--- src/rtl/fourbit_ser2par_ce_gen_pkg.sv ---
// Shared constants for the 4-bit serial-to-parallel front end and the
// benches of the downstream 4-bit clock-enable register.
package ff_pkg;

  // Frame receiver state encoding.
  typedef enum logic [1:0] {
    IDLE   = 2'd0,
    DATA   = 2'd1,
    PARITY = 2'd2
  } state_t;

  localparam int DEF_WIDTH   = 4;
  localparam int DEF_TIMEOUT = 15;

endpackage

--- src/rtl/fourbit_ser2par_ce_gen_gap_timer.sv ---
// Idle-gap watchdog for an in-progress frame. Counts consecutive idle
// cycles while run is high; expired fires combinationally on the cycle
// whose edge makes the count reach TIMEOUT, so the owner can register
// its error strobe on that same edge.
module gap_timer #(
  parameter int TIMEOUT = 15
) (
  input  logic clk,
  input  logic R,
  input  logic clr,
  input  logic run,
  output logic expired
);

  localparam int CW = $clog2(TIMEOUT + 1);

  logic [CW-1:0] cnt;

  assign expired = run && !clr && (cnt == CW'(TIMEOUT - 1));

  // Idle-cycle counter; restarts after any valid bit or once it has fired.
  always_ff @(posedge clk) begin
    if (R || clr || expired) begin
      cnt <= '0;
    end else if (run) begin
      cnt <= cnt + CW'(1);
    end
  end

endmodule

--- src/rtl/fourbit_ser2par_ce_gen.sv ---
// Serial-to-parallel front end: assembles framed serial bits (optionally
// followed by an even-parity bit) into a word and presents it with a
// single-cycle clock-enable strobe. Bad, aborted or stalled frames give
// an err strobe and leave D untouched.
//
//   state  | meaning
//   IDLE   | waiting for a valid bit flagged with sof
//   DATA   | collecting data bits 1..WIDTH-1
//   PARITY | waiting for the even-parity bit
module fourbit_ser2par_ce_gen
  import ff_pkg::*;
#(
  parameter int WIDTH     = DEF_WIDTH,
  parameter int MSB_FIRST = 1,
  parameter int PARITY_EN = 1,
  parameter int TIMEOUT   = DEF_TIMEOUT
) (
  input  logic             clk,
  input  logic             R,
  input  logic             din,
  input  logic             din_valid,
  input  logic             sof,
  output logic [WIDTH-1:0] D,
  output logic             CE,
  output logic             err,
  output logic             busy
);

  localparam int CW = $clog2(WIDTH + 1);

  // Where a freshly started frame goes after its first bit. A 1-bit frame
  // without parity completes immediately and never leaves IDLE.
  localparam state_t START_STATE = (WIDTH == 1) ? ((PARITY_EN != 0) ? PARITY : IDLE) : DATA;
  localparam bit     START_DONE  = (WIDTH == 1) && (PARITY_EN == 0);

  state_t           state;
  logic [WIDTH-1:0] sr;
  logic [CW-1:0]    cnt;
  logic             par;

  logic [WIDTH-1:0] first_word;
  logic [WIDTH-1:0] next_word;
  logic             last_data;
  logic             gap_run;
  logic             gap_clr;
  logic             expired;

  function automatic logic [WIDTH-1:0] shift_in(input logic [WIDTH-1:0] cur, input logic b);
    logic [WIDTH-1:0] res;
    if (MSB_FIRST != 0) begin
      res    = cur << 1;
      res[0] = b;
    end else begin
      res          = cur >> 1;
      res[WIDTH-1] = b;
    end
    return res;
  endfunction

  assign first_word = shift_in('0, din);
  assign next_word  = shift_in(sr, din);
  assign last_data  = (cnt == CW'(WIDTH - 1));
  assign busy       = (state != IDLE);
  assign gap_run    = busy && !din_valid;
  assign gap_clr    = !busy || din_valid;

  gap_timer #(
    .TIMEOUT(TIMEOUT)
  ) u_gap_timer (
    .clk    (clk),
    .R      (R),
    .clr    (gap_clr),
    .run    (gap_run),
    .expired(expired)
  );

  // Frame FSM with shift register, bit counter, parity accumulator and
  // registered D/CE/err outputs.
  always_ff @(posedge clk) begin
    if (R) begin
      state <= IDLE;
      sr    <= '0;
      cnt   <= '0;
      par   <= 1'b0;
      D     <= '0;
      CE    <= 1'b0;
      err   <= 1'b0;
    end else begin
      CE  <= 1'b0;
      err <= 1'b0;
      case (state)
        IDLE: begin
          if (din_valid && sof) begin
            sr  <= first_word;
            par <= din;
            cnt <= CW'(1);
            if (START_DONE) begin
              D  <= first_word;
              CE <= 1'b1;
            end
            state <= START_STATE;
          end
        end
        DATA, PARITY: begin
          if (expired) begin
            err   <= 1'b1;
            sr    <= '0;
            cnt   <= '0;
            state <= IDLE;
          end else if (din_valid && sof) begin
            // Abort the current frame; this bit opens the next one.
            err   <= 1'b1;
            sr    <= first_word;
            par   <= din;
            cnt   <= CW'(1);
            state <= START_STATE;
          end else if (din_valid && state == DATA) begin
            sr  <= next_word;
            par <= par ^ din;
            cnt <= cnt + CW'(1);
            if (last_data) begin
              if (PARITY_EN != 0) begin
                state <= PARITY;
              end else begin
                D     <= next_word;
                CE    <= 1'b1;
                state <= IDLE;
              end
            end
          end else if (din_valid) begin
            if (par ^ din) begin
              err <= 1'b1;
            end else begin
              D  <= sr;
              CE <= 1'b1;
            end
            state <= IDLE;
          end
        end
        default: state <= IDLE;
      endcase
    end
  end

endmodule

--- config.mk ---
export PLATFORM = asap7
export DESIGN_NAME = fourbit_ser2par_ce_gen
export DESIGN_NICKNAME = d
export VERILOG_FILES = /design/src/rtl/fourbit_ser2par_ce_gen_pkg.sv /design/src/rtl/fourbit_ser2par_ce_gen_gap_timer.sv /design/src/rtl/fourbit_ser2par_ce_gen.sv
export SDC_FILE = /design/constraint.sdc
export NUM_CORES = 1
export LEC_CHECK = 0
export BUFFER_PORTS_ARGS = -buffer_cell BUFx2_ASAP7_75t_R
export CAP_MARGIN = 20
export CORE_ASPECT_RATIO = 1.25
export CORE_UTILIZATION = 50
export CORNER = BC
export CTS_BUF_LIST = BUFx4_ASAP7_75t_R BUFx8_ASAP7_75t_R
export CTS_CLUSTER_DIAMETER = 30
export DETAILED_ROUTE_END_ITERATION = 12
export PLACE_DENSITY = 0.68
export REMOVE_ABC_BUFFERS = 1
export SETUP_SLACK_MARGIN = 40.0
export SLEW_MARGIN = 10
export SYNTH_ARGS = -nofsm -noshare
export SYNTH_HDL_FRONTEND = slang
export SYNTH_HIERARCHICAL = 1
export SYNTH_MINIMUM_KEEP_SIZE = 0
export SYNTH_SLANG_ARGS = --single-unit
--- constraint.sdc ---
# times in ps, capacitances in fF
create_clock -name clk -period 790 [get_ports clk]
set_input_delay 39.5 -clock clk [delete_from_list [all_inputs] [get_ports clk]]
set_output_delay 39.5 -clock clk [all_outputs]
set_load 1 [all_outputs]
==> results.txt, run 1 <==
- Post-route minimum period: 328 ps
- For this run, the register share of the synthesized area comes to 0.343.
* Portion of the clock cycle consumed by the worst path in the final layout: 0.415
* First-pass GRT wire length: 460 µm
- Setup violations remaining at the end of the flow were counted as 0.
- Area grow syn2layout: 11.3%
- Dividing total power by cell area gives a power density of 5320 nW/µm².
* Largest net degree at the start of global routing: 15
- Result of the run: complete, no violations
- Clock latency on the worst-skew pair, taken at its later pin, is 39 ps.
- After detailed routing, the number of remaining DRC violations is 0.
* DIE AREA: 61.5 µm²
* Number of vias per cell after detailed routing: 5.99
* Longest individual stage delay on the worst path: 70 ps
- Number of cells after detailed placement: 190
- Of the total synthesized cell area, the portion taken by AND, OR, NAND and NOR gates is 0.293.
* Clock slew seen by the registers of the worst setup and hold paths: 17 ps
* Area taken by flip-flops and latches: 5.83 µm²
- The cell sitting at the root of the clock tree is a BUFx4_ASAP7_75t_R.
- Number of clock sinks: 20
- Initial Utilization: 0.528
- After detailed routing, the total wire length is 278 µm.
* Number of placed I/O pins: 12
- The fraction of the mapped netlist area in compound gates was 0.210.
- X dimension of the die: 7.22 µm
- Share of the synthesized netlist area taken by xor and xnor gates: 0.0395
* CTS buffer count: 3
* Slew Limit Headroom: 0.741
- No sink is reached through more buffers than the 2 on the longest clock path.
- Tracing the worst setup path back leads to its startpoint at state[0].
* Ratio of cells with drive above 1 in the final layout: 0.318
* Number of nets with antenna violations after routing: 0
- STA classifies the critical path startpoint as a flop.
* Peak Freq: 3050 MHz
* Start point of the worst hold path: sof
* Diode count: 0
- Final worst clock skew: 1.69 ps
- At the worst endpoint, the arrival time is 356 ps.
* Most frequent standard cell in the layout excluding fill and tap cells: INVx1_ASAP7_75t_R
- Count of buffer and inverter cells on the critical path: 2
- At the end of routability-driven placement, the weighted congestion stood at 0.492.
* Crit path required time: 818 ps
- Number of rows created at floorplan: 23
* Largest fanout of any net on the critical path: 11
* Max IR drop VDD: 3.30 mV
* Worst-path cell with the longest stage delay: DFFHQNx1_ASAP7_75t_R
* Post-Synthesis Cells: 139
- The tightest min-delay check is of the in -> reg type.
- The multi-input combinational cells in the finished layout cover a total of 9.36 µm².
- Average cell area after synthesis: 0.122 µm²
- After the last flow step, the layout net total stands at 154.
- Across the run, the number of max-cap violations was 0.
- In this run, distinct cell masters in the synthesized netlist total 35.
- In this run, the number of DRC markers left after iteration 0 of detailed routing was 21.
- Pleak: 11.5 nW
- TritonCTS built the clock tree.
- # hold bufs at CTS: 0
- The total count of max-transition violations in the final report was 0.
* Most used cells in the layout excluding fill and tap cells: INVx1_ASAP7_75t_R (24), DFFHQNx1_ASAP7_75t_R (20), NAND2x1_ASAP7_75t_R (12)
- Count of cells resized by post-cts repair: 0
- DR WL/cell: 1.43 µm
* Cell types occupying the most area after synthesis: DFFHQNx1_ASAP7_75t_R (34%), INVx1_ASAP7_75t_R (6.2%), NAND2x1_ASAP7_75t_R (6.2%)
- The worst register-to-register path begins at state[0].
* Core area: 32.2 µm²
- Least-Margin Pin Slew: 82.8 ps
* CP cell instances: NAND2x1 -> AND2x2 -> INVx1 -> OR2x2 -> OR5x1 -> INVx1 -> OA211x2 -> AOI21x1 -> OR3x1 -> AOI21x1
- Summed over all nets, the half-perimeter wirelength after detailed placement is 211 µm.
- The largest total area in the synthesized netlist belongs to DFFHQNx1_ASAP7_75t_R.
* CTS H-tree lvls: 1
* Category of the worst setup path capture point: flop
- In this run the post-CTS setup repair buffer count came out at 0.
- Global routing finished with a remaining overflow of 0.
* Overall Global Routing Usage: 0.0593
- The die is 8.52 µm tall.
* Unrepaired setup endpoints after global routing: false
- Number of global-route vias before repair: 1102
- Top Family by Delay on Critical Path: simple AND/OR/NAND/NOR gates
- Adder and majority gate portion of the synthesized area: 0.00772
- The critical path is of the reg -> reg type.
* Count of placed standard cells in the final layout, fillers left out: 194
* Total Negative Setup Slacks: 0 ps
- First drt pass iteration count: 4
- Count of filler cells inserted in the layout: 177
- Mapped Area: 17.0 µm²
- Final hold violation count: 0
* Share of Yosys cell area claimed by the top area cell type: 0.343
- PortBufs: 11
- Flops & latches, synth: 20
- Summing over every cut layer, the via total after detailed routing is 1163.
- Total of warnings raised by yosys: 33
* Combinational family with the most area after synthesis: simple AND/OR/NAND/NOR gates
[kinds of logic (layout without fill, tap and decap cells)]
| group | after synthesis | in the layout |
|---|---|---|
| compound gates | 30 | 30 |
| xor+xnor | 4 | 4 |
| fa+ha+maj | 1 | 1 |
| buf+inv | 31 | 40 |
| flops | 20 | 20 |
| simple gates | 53 | 53 |
[worst reg2reg max path, delay by kind of cell, from the launching register on]
family	cells	stage delay (ps)
DFF	1	70
and+or+nand+nor	5	145
AOI/OAI and AO/OA	3	62
buffers and inverters	2	41
[flip-flops by register name (all words and copies together), names as in the netlist]
signal / flops
D: 4
state: 2
CE: 1
cnt: 3
sr: 4
u_gap_timer/cnt: 4
par: 1
err: 1
[synthesized netlist by cell type]
cell and count:
OR2x2_ASAP7_75t_R 2, XNOR2x1_ASAP7_75t_R 2, OAI21x1_ASAP7_75t_R 4, XNOR2x2_ASAP7_75t_R 1, AO32x1_ASAP7_75t_R 3, AND3x1_ASAP7_75t_R 4, OR3x2_ASAP7_75t_R 1, AO31x2_ASAP7_75t_R 1
AO21x1_ASAP7_75t_R 5, DFFHQNx1_ASAP7_75t_R 20, BUFx6f_ASAP7_75t_R 3, AND2x2_ASAP7_75t_R 6, AND4x2_ASAP7_75t_R 3, OR3x1_ASAP7_75t_R 8, AND3x2_ASAP7_75t_R 1, OR4x1_ASAP7_75t_R 3
INVx2_ASAP7_75t_R 1, OR5x1_ASAP7_75t_R 2, AOI211x1_ASAP7_75t_R 1, OR4x2_ASAP7_75t_R 1, NAND2x1_ASAP7_75t_R 12, AND4x1_ASAP7_75t_R 1, AOI21x1_ASAP7_75t_R 4, BUFx4f_ASAP7_75t_R 1
AO21x2_ASAP7_75t_R 1, INVx1_ASAP7_75t_R 24, OA21x2_ASAP7_75t_R 3, OA31x2_ASAP7_75t_R 1, NOR2x1_ASAP7_75t_R 7, AND2x4_ASAP7_75t_R 1, XOR2x2_ASAP7_75t_R 1, BUFx2_ASAP7_75t_R 2
AND5x1_ASAP7_75t_R 1, MAJx2_ASAP7_75t_R 1, OA211x2_ASAP7_75t_R 7
[path summary, 6_finish.rpt]
path	end	cells after the start	slack, ps
worst max-delay path	sr[1]	10	462
worst min-delay path	CE	2	16
worst max register to register	sr[1]	10	462
worst min register to register	sr[3]	2	45
[through the flow]
step / instance area (µm²) / worst slack (ps) / hold WS (ps) / utilization / power [mW]
floorplan: 16.3 / 481 / 34.2 / - / 0.0706
global placement: 18.4 / 471 / 44.3 / 0.573 / 0.0749
detailed placement: 18.4 / 466 / 44.3 / 0.573 / 0.0753
CTS: 18.9 / 465 / 15.0 / 0.588 / 0.101
global route: 18.9 / 453 / 15.5 / 0.588 / 0.103
finish: 18.9 / 462 / 15.6 / 0.588 / 0.101
[where the power goes]
part	total (mW)	leakage [nW]	internal [mW]	switching, mW
sequential	0.0454	3.29	0.0414	0.00397
combinational	0.0285	7.83	0.0134	0.0151
clock	0.0267	0.381	0.0148	0.0119
[layout make-up]
class                           count  area share
Timing Repair Buffer               11      0.0424
Multi-Input combinational cell     88       0.495
Inverter                           25      0.0586
Clock buffer                        4      0.0254
Sequential cell                    20       0.308
Tap cell                           46      0.0709
[per-layer routing]
layer | global-route usage | routed length, µm
M2 | 0.118 | 106
M3 | 0.131 | 145
M4 | 0.0195 | 19
M5 | 0.0177 | 6
M6 | 0 | 0
M7 | 0 | 0
(Power assumes the default switching activity.)
==> run 2, diff against run 1 <==
--- a/config.mk
+++ b/config.mk
@@ -13,7 +13,7 @@
 export CTS_BUF_LIST = BUFx4_ASAP7_75t_R BUFx8_ASAP7_75t_R
 export CTS_CLUSTER_DIAMETER = 30
 export DETAILED_ROUTE_END_ITERATION = 12
-export PLACE_DENSITY = 0.68
+export PLACE_DENSITY = 0.7
 export REMOVE_ABC_BUFFERS = 1
 export SETUP_SLACK_MARGIN = 40.0
 export SLEW_MARGIN = 10
==> constraint.sdc (replaced) <==
# times in ps, capacitances in fF
create_clock -name clk -period 290 [get_ports clk]
set_input_delay 14.5 -clock clk [delete_from_list [all_inputs] [get_ports clk]]
set_output_delay 14.5 -clock clk [all_outputs]
set_load 1 [all_outputs]
==> run 2 against run 1 <==
  * First-iteration DRC count grew 110%
  * Worst setup slack lost 420 ps
  * Global-route usage shrank 0.21 points
  * Non-clock buffer count grew 8
  * Fmax grew 34%
  * Combinational power grew to 3.2 times the previous value
  * Register-to-register slack lost 420 ps
  * Critical path depth grew 1
  * Final cell count grew 4.1%
  * Clock-buffer cell count shrank 1
  * Largest cell class unchanged
==> results.txt, run 2 (synthesis gave the netlist of run 1 again) <==
- STA classifies the critical path endpoint as a flop.
- Unrepaired setup endpoints after global routing: true
- Number of clock sinks: 20 (unchanged)
- The area after detailed placement is 18.6 µm² (+0.95%).
- Final number of max-transition violations: 0 (unchanged)
- Launching element type of the critical path: flop
- Critical Setup Path Class: reg -> reg
- Clock latency of the later-clocked register in the worst-skew pair: 39 ps (about the same)
- The length of routed M4 wiring came to 26 µm (+37%).
* Longest individual stage delay on the worst path: 41 ps (-29 ps)
- Share of total power in combinational logic: 0.337 (+0.054)
* Maximum count of clock buffers along a single path: 2 (unchanged)
- Count of placed standard cells in the final layout, fillers left out: 202 (+4.1%)
- Leaving out fill and tap cells, the most frequent cell in the layout is INVx1_ASAP7_75t_R.
* Clk network pwr share: 0.225 (-0.041)
* CTS buffer count: 3 (unchanged)
- The detailed-route vias per instance came to 5.91 (-1.4%).
* Number of max-capacitance violations reported: 0 (unchanged)
- The total internal power was 0.181 mW (+160%).
- Final weighted congestion in routability-driven placement: 0.488 (-0.85%)
- The wire length reported by the detailed router is 264 µm (-5.0%).
- Final HPWL from detailed placement: 200 µm (-5.3%)
- The arrival time at the worst endpoint came to 283 ps (-74 ps).
* Worst min-delay path category: in -> reg
- Routed length on M2: 101 µm (-4.7%)
- Largest net degree at the start of global routing: 15 (unchanged)
- The worst setup skew after layout was 1.98 ps (+0.294 ps).
* CP cell instances: NAND2x1 -> AND2x4 -> INVx1 -> OR2x2 -> OR5x1 -> INVx2 -> INVx1 -> AND2x2 -> AO32x1 -> AND4x2 -> OR3x1
- The number of filler instances in the final layout is 188 (+6.2%).
* Start of the worst register-to-register path: state[0]
- The area growth from synthesis to layout is 15.2%.
- TritonCTS built the clock tree.
* Overall overflow remaining after global route: 0 (unchanged)
- The all-layer global routing usage was 0.0572 (-0.00208).
* Number of rows created at floorplan: 23 (unchanged)
* Number of nets with antenna violations after routing: 0 (unchanged)
- The highest clock rate came to 4100 MHz (+34%).
- CP endpoint: par
- Least-Margin Pin Slew: 66.1 ps (-16.6 ps)
- The shortest period the worst path allows is 244 ps (-83.7 ps).
- Origin of the worst setup path: state[0]
- Result of the run: complete, no violations
- The number of remaining DRC errors was 0 (unchanged).
* Net switching fraction of the power: 0.324 (+0.0156)
* CTS H-tree lvls: 1 (unchanged)
* Worst reg2reg path depth: 11 (+1)
- Number of vias after detailed routing: 1194 (+2.7%)
* Total Negative Setup Slacks: 0 ps (unchanged)
- Cell mode on critical path: INVx1_ASAP7_75t_R
* Number of placed I/O pins: 12 (unchanged)
- The hold violation count in the final report came to 0 (unchanged).
* Pleak: 12.3 nW (+7.2%)
- PortBufs: 11 (unchanged)
- Reg2Reg Setup Slack: 46 ps (-416 ps)
- Top layer used by detailed routing: M5
* Largest regs: D (4), sr (4), u_gap_timer/cnt (4)
* Capture point of the worst reg-to-reg path: par
- For this design, the slowest cell found on the critical path is DFFHQNx1_ASAP7_75t_R.
- The clock-pin slew of the registers on the worst-case setup and hold paths was 17 ps (about the same).
* Share of the core filled with cells in the final layout: 0.608 (+0.0204)
- The worst endpoint required time was 328 ps (-490 ps).
- Most used cells in the layout excluding fill and tap cells: INVx1_ASAP7_75t_R (23), DFFHQNx1_ASAP7_75t_R (20), BUFx2_ASAP7_75t_R (13)
* Diode count: 0 (unchanged)
- Core area: 32.2 µm² (unchanged)
- Number of cells after detailed placement: 192 (+1.1%)
* Number of nets at the end of the flow: 162 (+5.2%)
- The share of the clock period used by the worst path is 0.842 (+0.427).
- The fraction of layout instances using a drive strength above 1 is 0.365 (+0.0478).
- The remaining max-slew budget at the tightest pin was 0.793 (+0.0520).
- The maximum vdd ir drop was 6.20 mV (+88%).
- PD cells: 13700 nW/µm² (+160%)
* DR WL/cell: 1.31 µm (-8.8%)
- The number of endpoints failing setup at the final stage is 0 (unchanged).
* Total area of multi-input combinational cells: 9.43 µm² (+0.78%)
- The maximum fanout along the worst path was 7 (-4).
- The number of DRC violations after detailed-routing iteration 0 is 44 (+110%).
* Proportion of power drawn by flip-flops and latches: 0.438 (-0.013)
- CTS placed an instance of BUFx4_ASAP7_75t_R at the clock tree root.
- First drt pass iteration count: 2 (-2)
- Total length of routed M3 wires: 130 µm (-10%)
* X dimension of the die: 7.22 µm (unchanged)
- First-pass GRT wire length: 458 µm (-0.43%)
- Overall die height: 8.52 µm (unchanged)
- Area taken by flip-flops and latches: 5.83 µm² (unchanged)
* Net switching power figure: 0.0868 mW (+180%)
- Number of global-route vias before repair: 1144 (+3.8%)
- The area of the die came to 61.5 µm² (unchanged).
- Finished layout cell area: 19.6 µm² (+3.5%)
- Initial Utilization: 0.528 (unchanged)
## run 2: worst max-delay path: cells and delay by family, from the launching register on
family          cells  cell delay [ps]
simple gates        7              142
buf+inv             3               34
compound gates      1               25
flops               1               41
## run 2: worst min path at each step
| stage | from | end | cells after the start |
|---|---|---|---|
| after floorplan | R | sr[1] | 1 |
| after global placement | sof | CE | 2 |
| after detailed placement | sof | CE | 2 |
| after CTS | sof | CE | 3 |
| after global routing | sof | CE | 3 |
| final | sof | CE | 3 |
## run 2: power groups by stage
| stage | Combinational (mW) | Clock [mW] | Sequential [mW] |
|---|---|---|---|
| final | 0.0902 | 0.0604 | 0.117 |
| after detailed placement | 0.0853 | 0 | 0.121 |
| after CTS | 0.0876 | 0.0614 | 0.117 |
| after global placement | 0.0845 | 0 | 0.121 |
| after global routing | 0.0944 | 0.0639 | 0.118 |
| after floorplan | 0.0659 | 0 | 0.126 |
## run 2: cell type report
| class | count | share of cell area |
|---|---|---|
| clock buffers | 3 | 0.0156 |
| clock inverters | 1 | 0.00372 |
| inverters | 25 | 0.0573 |
| multi-input cells | 88 | 0.482 |
| flip-flops and latches | 20 | 0.298 |
| well taps | 46 | 0.0685 |
| repair buffers | 19 | 0.0752 |
## run 2: metrics by stage
step | hold WS, ps | total power, mW | setup WS (ps)
6_report | 0.401 | 0.268 | 45.8
5_1_grt | 0.419 | 0.276 | 39.2
4_1_cts | 0.119 | 0.267 | 41.4
3_5_place_dp | 31.3 | 0.207 | 8.34
3_3_place_gp | 31.3 | 0.206 | 12.0
2_1_floorplan | 9.23 | 0.192 | -19.0
## run 2: layer usage
layer / track usage / up-vias
M4: 0.0250 / 8
M5: 0.0149 / 0
M7: 0 / -
M3: 0.114 / 62
M2: 0.125 / 622
M6: 0 / 0
M1: - / 502
## run 2: repair_timing
item                                    in CTS  in global routing
pin swaps                                    1                  1
setup buffers                                3                  1
endpoints found under the hold margin        4                  0
gates resized for setup                      1                  2
endpoints found under the setup margin      14                 13
hold buffers                                 2                  0
==> run 3, diff against run 2 <==
--- a/config.mk
+++ b/config.mk
@@ -13,7 +13,7 @@
 export CTS_BUF_LIST = BUFx4_ASAP7_75t_R BUFx8_ASAP7_75t_R
 export CTS_CLUSTER_DIAMETER = 30
 export DETAILED_ROUTE_END_ITERATION = 12
-export PLACE_DENSITY = 0.7
+export PLACE_DENSITY = 0.68
 export REMOVE_ABC_BUFFERS = 1
 export SETUP_SLACK_MARGIN = 40.0
 export SLEW_MARGIN = 10
==> constraint.sdc (replaced) <==
# times in ps, capacitances in fF
create_clock -name clk -period 240 [get_ports clk]
set_input_delay 12 -clock clk [delete_from_list [all_inputs] [get_ports clk]]
set_output_delay 12 -clock clk [all_outputs]
set_load 1 [all_outputs]
==> run 3 against run 2 <==
  * First-iteration DRC count is 32% lower
  * Clock-buffer cell count stayed put
  * Fmax is 5.7% higher
  * Routed wire length is 6.1% higher
  * Highest routed layer unchanged
  * Final area is 5.5% higher
  * Power is 26% higher
  * Worst setup slack worse by 37 ps
  * Critical path type unchanged
  * Utilization is 3.4 points higher
  * Clock skew is 0.15 ps higher
  * Die area stayed put
  * Critical endpoint is now sr[2]
  * Global-route usage is 0.51 points higher
==> results.txt, run 3 (synthesis gave the netlist of run 1 again) <==
- Leaving out fill and tap cells, the most frequent cell in the layout is INVx1_ASAP7_75t_R.
- Launching element type of the critical path: flop
- Net switching power figure: 0.109 mW (+25%)
- X dimension of the die: 7.22 µm (unchanged)
- Unrepaired setup endpoints after global routing: true
- Core area: 32.2 µm² (unchanged)
- Post-placement worst setup slack: -5.62 ps (-14.0 ps)
* Final number of max-transition violations: 0 (unchanged)
- The remaining max-slew budget at the tightest pin is 0.783 (-0.0107).
- Diode count: 0 (unchanged)
- Start point of the worst hold path: din
- Number of vias after detailed routing: 1237 (+3.6%)
- Portion of the clock cycle consumed by the worst path in the final layout: 0.962 (+0.121)
- Reg2Reg Setup Slack: 9 ps (-37 ps)
- The top-level I/O count is 12 (unchanged).
* Overall die height: 8.52 µm (unchanged)
- Cell area after placement: 19.7 µm² (+5.6%)
- Data arrival at the endpoint of the critical path: 263 ps (-19 ps)
* Share of total power in combinational logic: 0.363 (+0.026)
* Worst Slack Setup Final: 9.00 ps (-36.8 ps)
* Post-route minimum period: 231 ps (-13.2 ps)
- Least-Margin Pin Slew: 69.6 ps (+3.42 ps)
* Number of nets with antenna violations after routing: 0 (unchanged)
* Number of clock sinks: 20 (unchanged)
* Internal power component: 0.230 mW (+27%)
- DRC violation count after routing: 0 (unchanged)
- The final RePlAce weighted congestion was 0.483 (-1.1%).
* Crit path required time: 272 ps (-56 ps)
- The worst register-to-register path ends at sr[2].
- The maximum fanout along the worst path came to 8 (+1).
- Overall overflow remaining after global route: 0 (unchanged)
- Top Family by Delay on Critical Path: simple AND/OR/NAND/NOR gates
* Max IR drop VDD: 8.01 mV (+29%)
- Clock root buffer master: BUFx4_ASAP7_75t_R
- CP cell instances: NAND2x1 -> AND2x2 -> BUFx3 -> INVx2 -> OR5x1 -> INVx2 -> OA211x2 -> AOI21x1 -> OR3x1 -> AOI21x1
- DR WL/cell: 1.30 µm (-0.35%)
- The number of endpoints failing setup at the final stage was 0 (unchanged).
* Worst-path cell with the longest stage delay: DFFHQNx1_ASAP7_75t_R
* Initial Utilization: 0.528 (unchanged)
- In this run the worst hold path is classified as in -> reg.
- STA classifies the critical path endpoint as a flop.
* Number of global-route vias before repair: 1217 (+6.4%)
- The detailed-route vias per instance was 5.75 (-2.7%).
* Final worst clock skew: 2.13 ps (+0.148 ps)
- The all-layer global routing usage came to 0.0623 (+0.00510).
- The relative contribution of the clock network to total power was 0.218 (-0.007).
- Clock tree from TritonCTS: built
- Area grow syn2layout: 21.5%
* Number of nets at the end of the flow: 175 (+8.0%)
- Number of DRC markers after the initial detailed-route iteration: 30 (-32%)
* Critical Setup Path Class: reg -> reg
* PD cells: 16400 nW/µm² (+20%)
- Overall routed net length: 280 µm (+6.1%)
- Proportion of power drawn by flip-flops and latches: 0.419 (-0.019)
- The total negative setup slack was 0 ps (unchanged).
- The highest clock rate is 4330 MHz (+5.7%).
- Total length of routed M3 wires: 146 µm (+12%)
* Largest net degree at the start of global routing: 15 (unchanged)
- PortBufs: 11 (unchanged)
* Count of buffer and inverter cells on the critical path: 3 (unchanged)
- Start of the worst register-to-register path: state[1]
- The stage delay of the slowest cell on the critical path is 41 ps (about the same).
- Number of max-capacitance violations reported: 0 (unchanged)
* Largest regs: D (4), sr (4), u_gap_timer/cnt (4)
- The detailed router used layers up to and including M5.
- The depth of the worst hold-timing path is 3 (unchanged).
- Routed wire length on M4: 21 µm (-19%)
* Final hold violation count: 0 (unchanged)
- Pleak: 13.5 nW (+9.3%)
- DIE AREA: 61.5 µm² (unchanged)
- The wire length of the first global-routing pass came to 488 µm (+6.6%).
- CTS H-tree lvls: 1 (unchanged)
- The run finished with clean final reports.
- Total power draw: 0.339 mW (+26%)
- Endpoint, Worst Hold: sr[0]
- Most used cells in the layout excluding fill and tap cells: INVx1_ASAP7_75t_R (21), DFFHQNx1_ASAP7_75t_R (20), BUFx3_ASAP7_75t_R (17)
- Net switching fraction of the power: 0.321 (-0.00338)
* Routed length on M2: 105 µm (+4.0%)
- The detailed-routing iteration count for the pre-antenna-repair pass was 3 (+1).
- The clock-pin slew of the registers on the worst-case setup and hold paths came to 18 ps (about the same).
- Ratio of cells with drive above 1 in the final layout: 0.426 (+0.0607)
- The maximum buffer depth of the clock tree was 2 (unchanged).
- The worst reg2reg path depth came to 10 (-1).
- Clock latency of the later-clocked register in the worst-skew pair: 39 ps (about the same)
- Number of rows created at floorplan: 23 (unchanged)
- CTS buffer count: 3 (unchanged)
* Final HPWL from detailed placement: 210 µm (+4.9%)
* Finished layout cell area: 20.7 µm² (+5.5%)
[run 3: power groups by stage]
stage	sequential (mW)	combinational (mW)	clock [mW]
after floorplan	0.153	0.0796	0
after global placement	0.147	0.116	0
after detailed placement	0.147	0.116	0
after CTS	0.142	0.122	0.0749
after global routing	0.142	0.128	0.0786
final	0.142	0.123	0.0739
[run 3: timing repair]
item / CTS / global route
setup buffers: 2 / 1
gates resized for setup: 4 / 0
setup endpoints to repair: 15 / 16
endpoints found under the hold margin: 4 / 0
pin swaps: 12 / 7
hold buffers: 4 / 0
[run 3: stage by stage]
step	std cells	util	hold slack, ps
2_1_floorplan	133	-	6.73
3_3_place_gp	204	0.611	29.4
3_5_place_dp	204	0.611	29.5
4_1_cts	214	0.639	3.73
5_1_grt	215	0.642	4.75
6_report	215	0.642	3.98
[run 3: metal layers]
metal,vias to the layer above,GRT usage
M6,0,0
M7,-,0
M4,8,0.0209
M3,45,0.133
M5,0,0.0199
M1,528,-
M2,656,0.128
[run 3: cell type report]
type                       instances  area (µm²)
clock inverter                     1      0.0729
sequential                        20        5.83
inverter                          25        1.15
fill                             190        11.5
clock buffer                       3       0.306
multi-input combinational         88        9.37
tap                               46        1.34
timing repair buffer              32        2.58
[run 3: worst max-delay path by stage]
stage | from | to | slack, ps | cells after the start
6_report | state[1] | sr[2] | 9 | 10
3_5_place_dp | state[1] | par | -6 | 11
4_1_cts | state[0] | sr[1] | 9 | 10
5_1_grt | state[1] | sr[1] | 0.1 | 10
3_3_place_gp | state[1] | par | -2 | 11
2_1_floorplan | state[0] | sr[1] | -69 | 10
[run 3: worst reg2reg max path, stage by stage (launching register included)]
cell,delay (ps)
DFFHQNx1_ASAP7_75t_R,41
NAND2x1_ASAP7_75t_R,15
AND2x2_ASAP7_75t_R,17
BUFx3_ASAP7_75t_R,14
INVx2_ASAP7_75t_R,5
OR5x1_ASAP7_75t_R,37
INVx2_ASAP7_75t_R,16
OA211x2_ASAP7_75t_R,25
AOI21x1_ASAP7_75t_R,18
OR3x1_ASAP7_75t_R,29
AOI21x1_ASAP7_75t_R,9
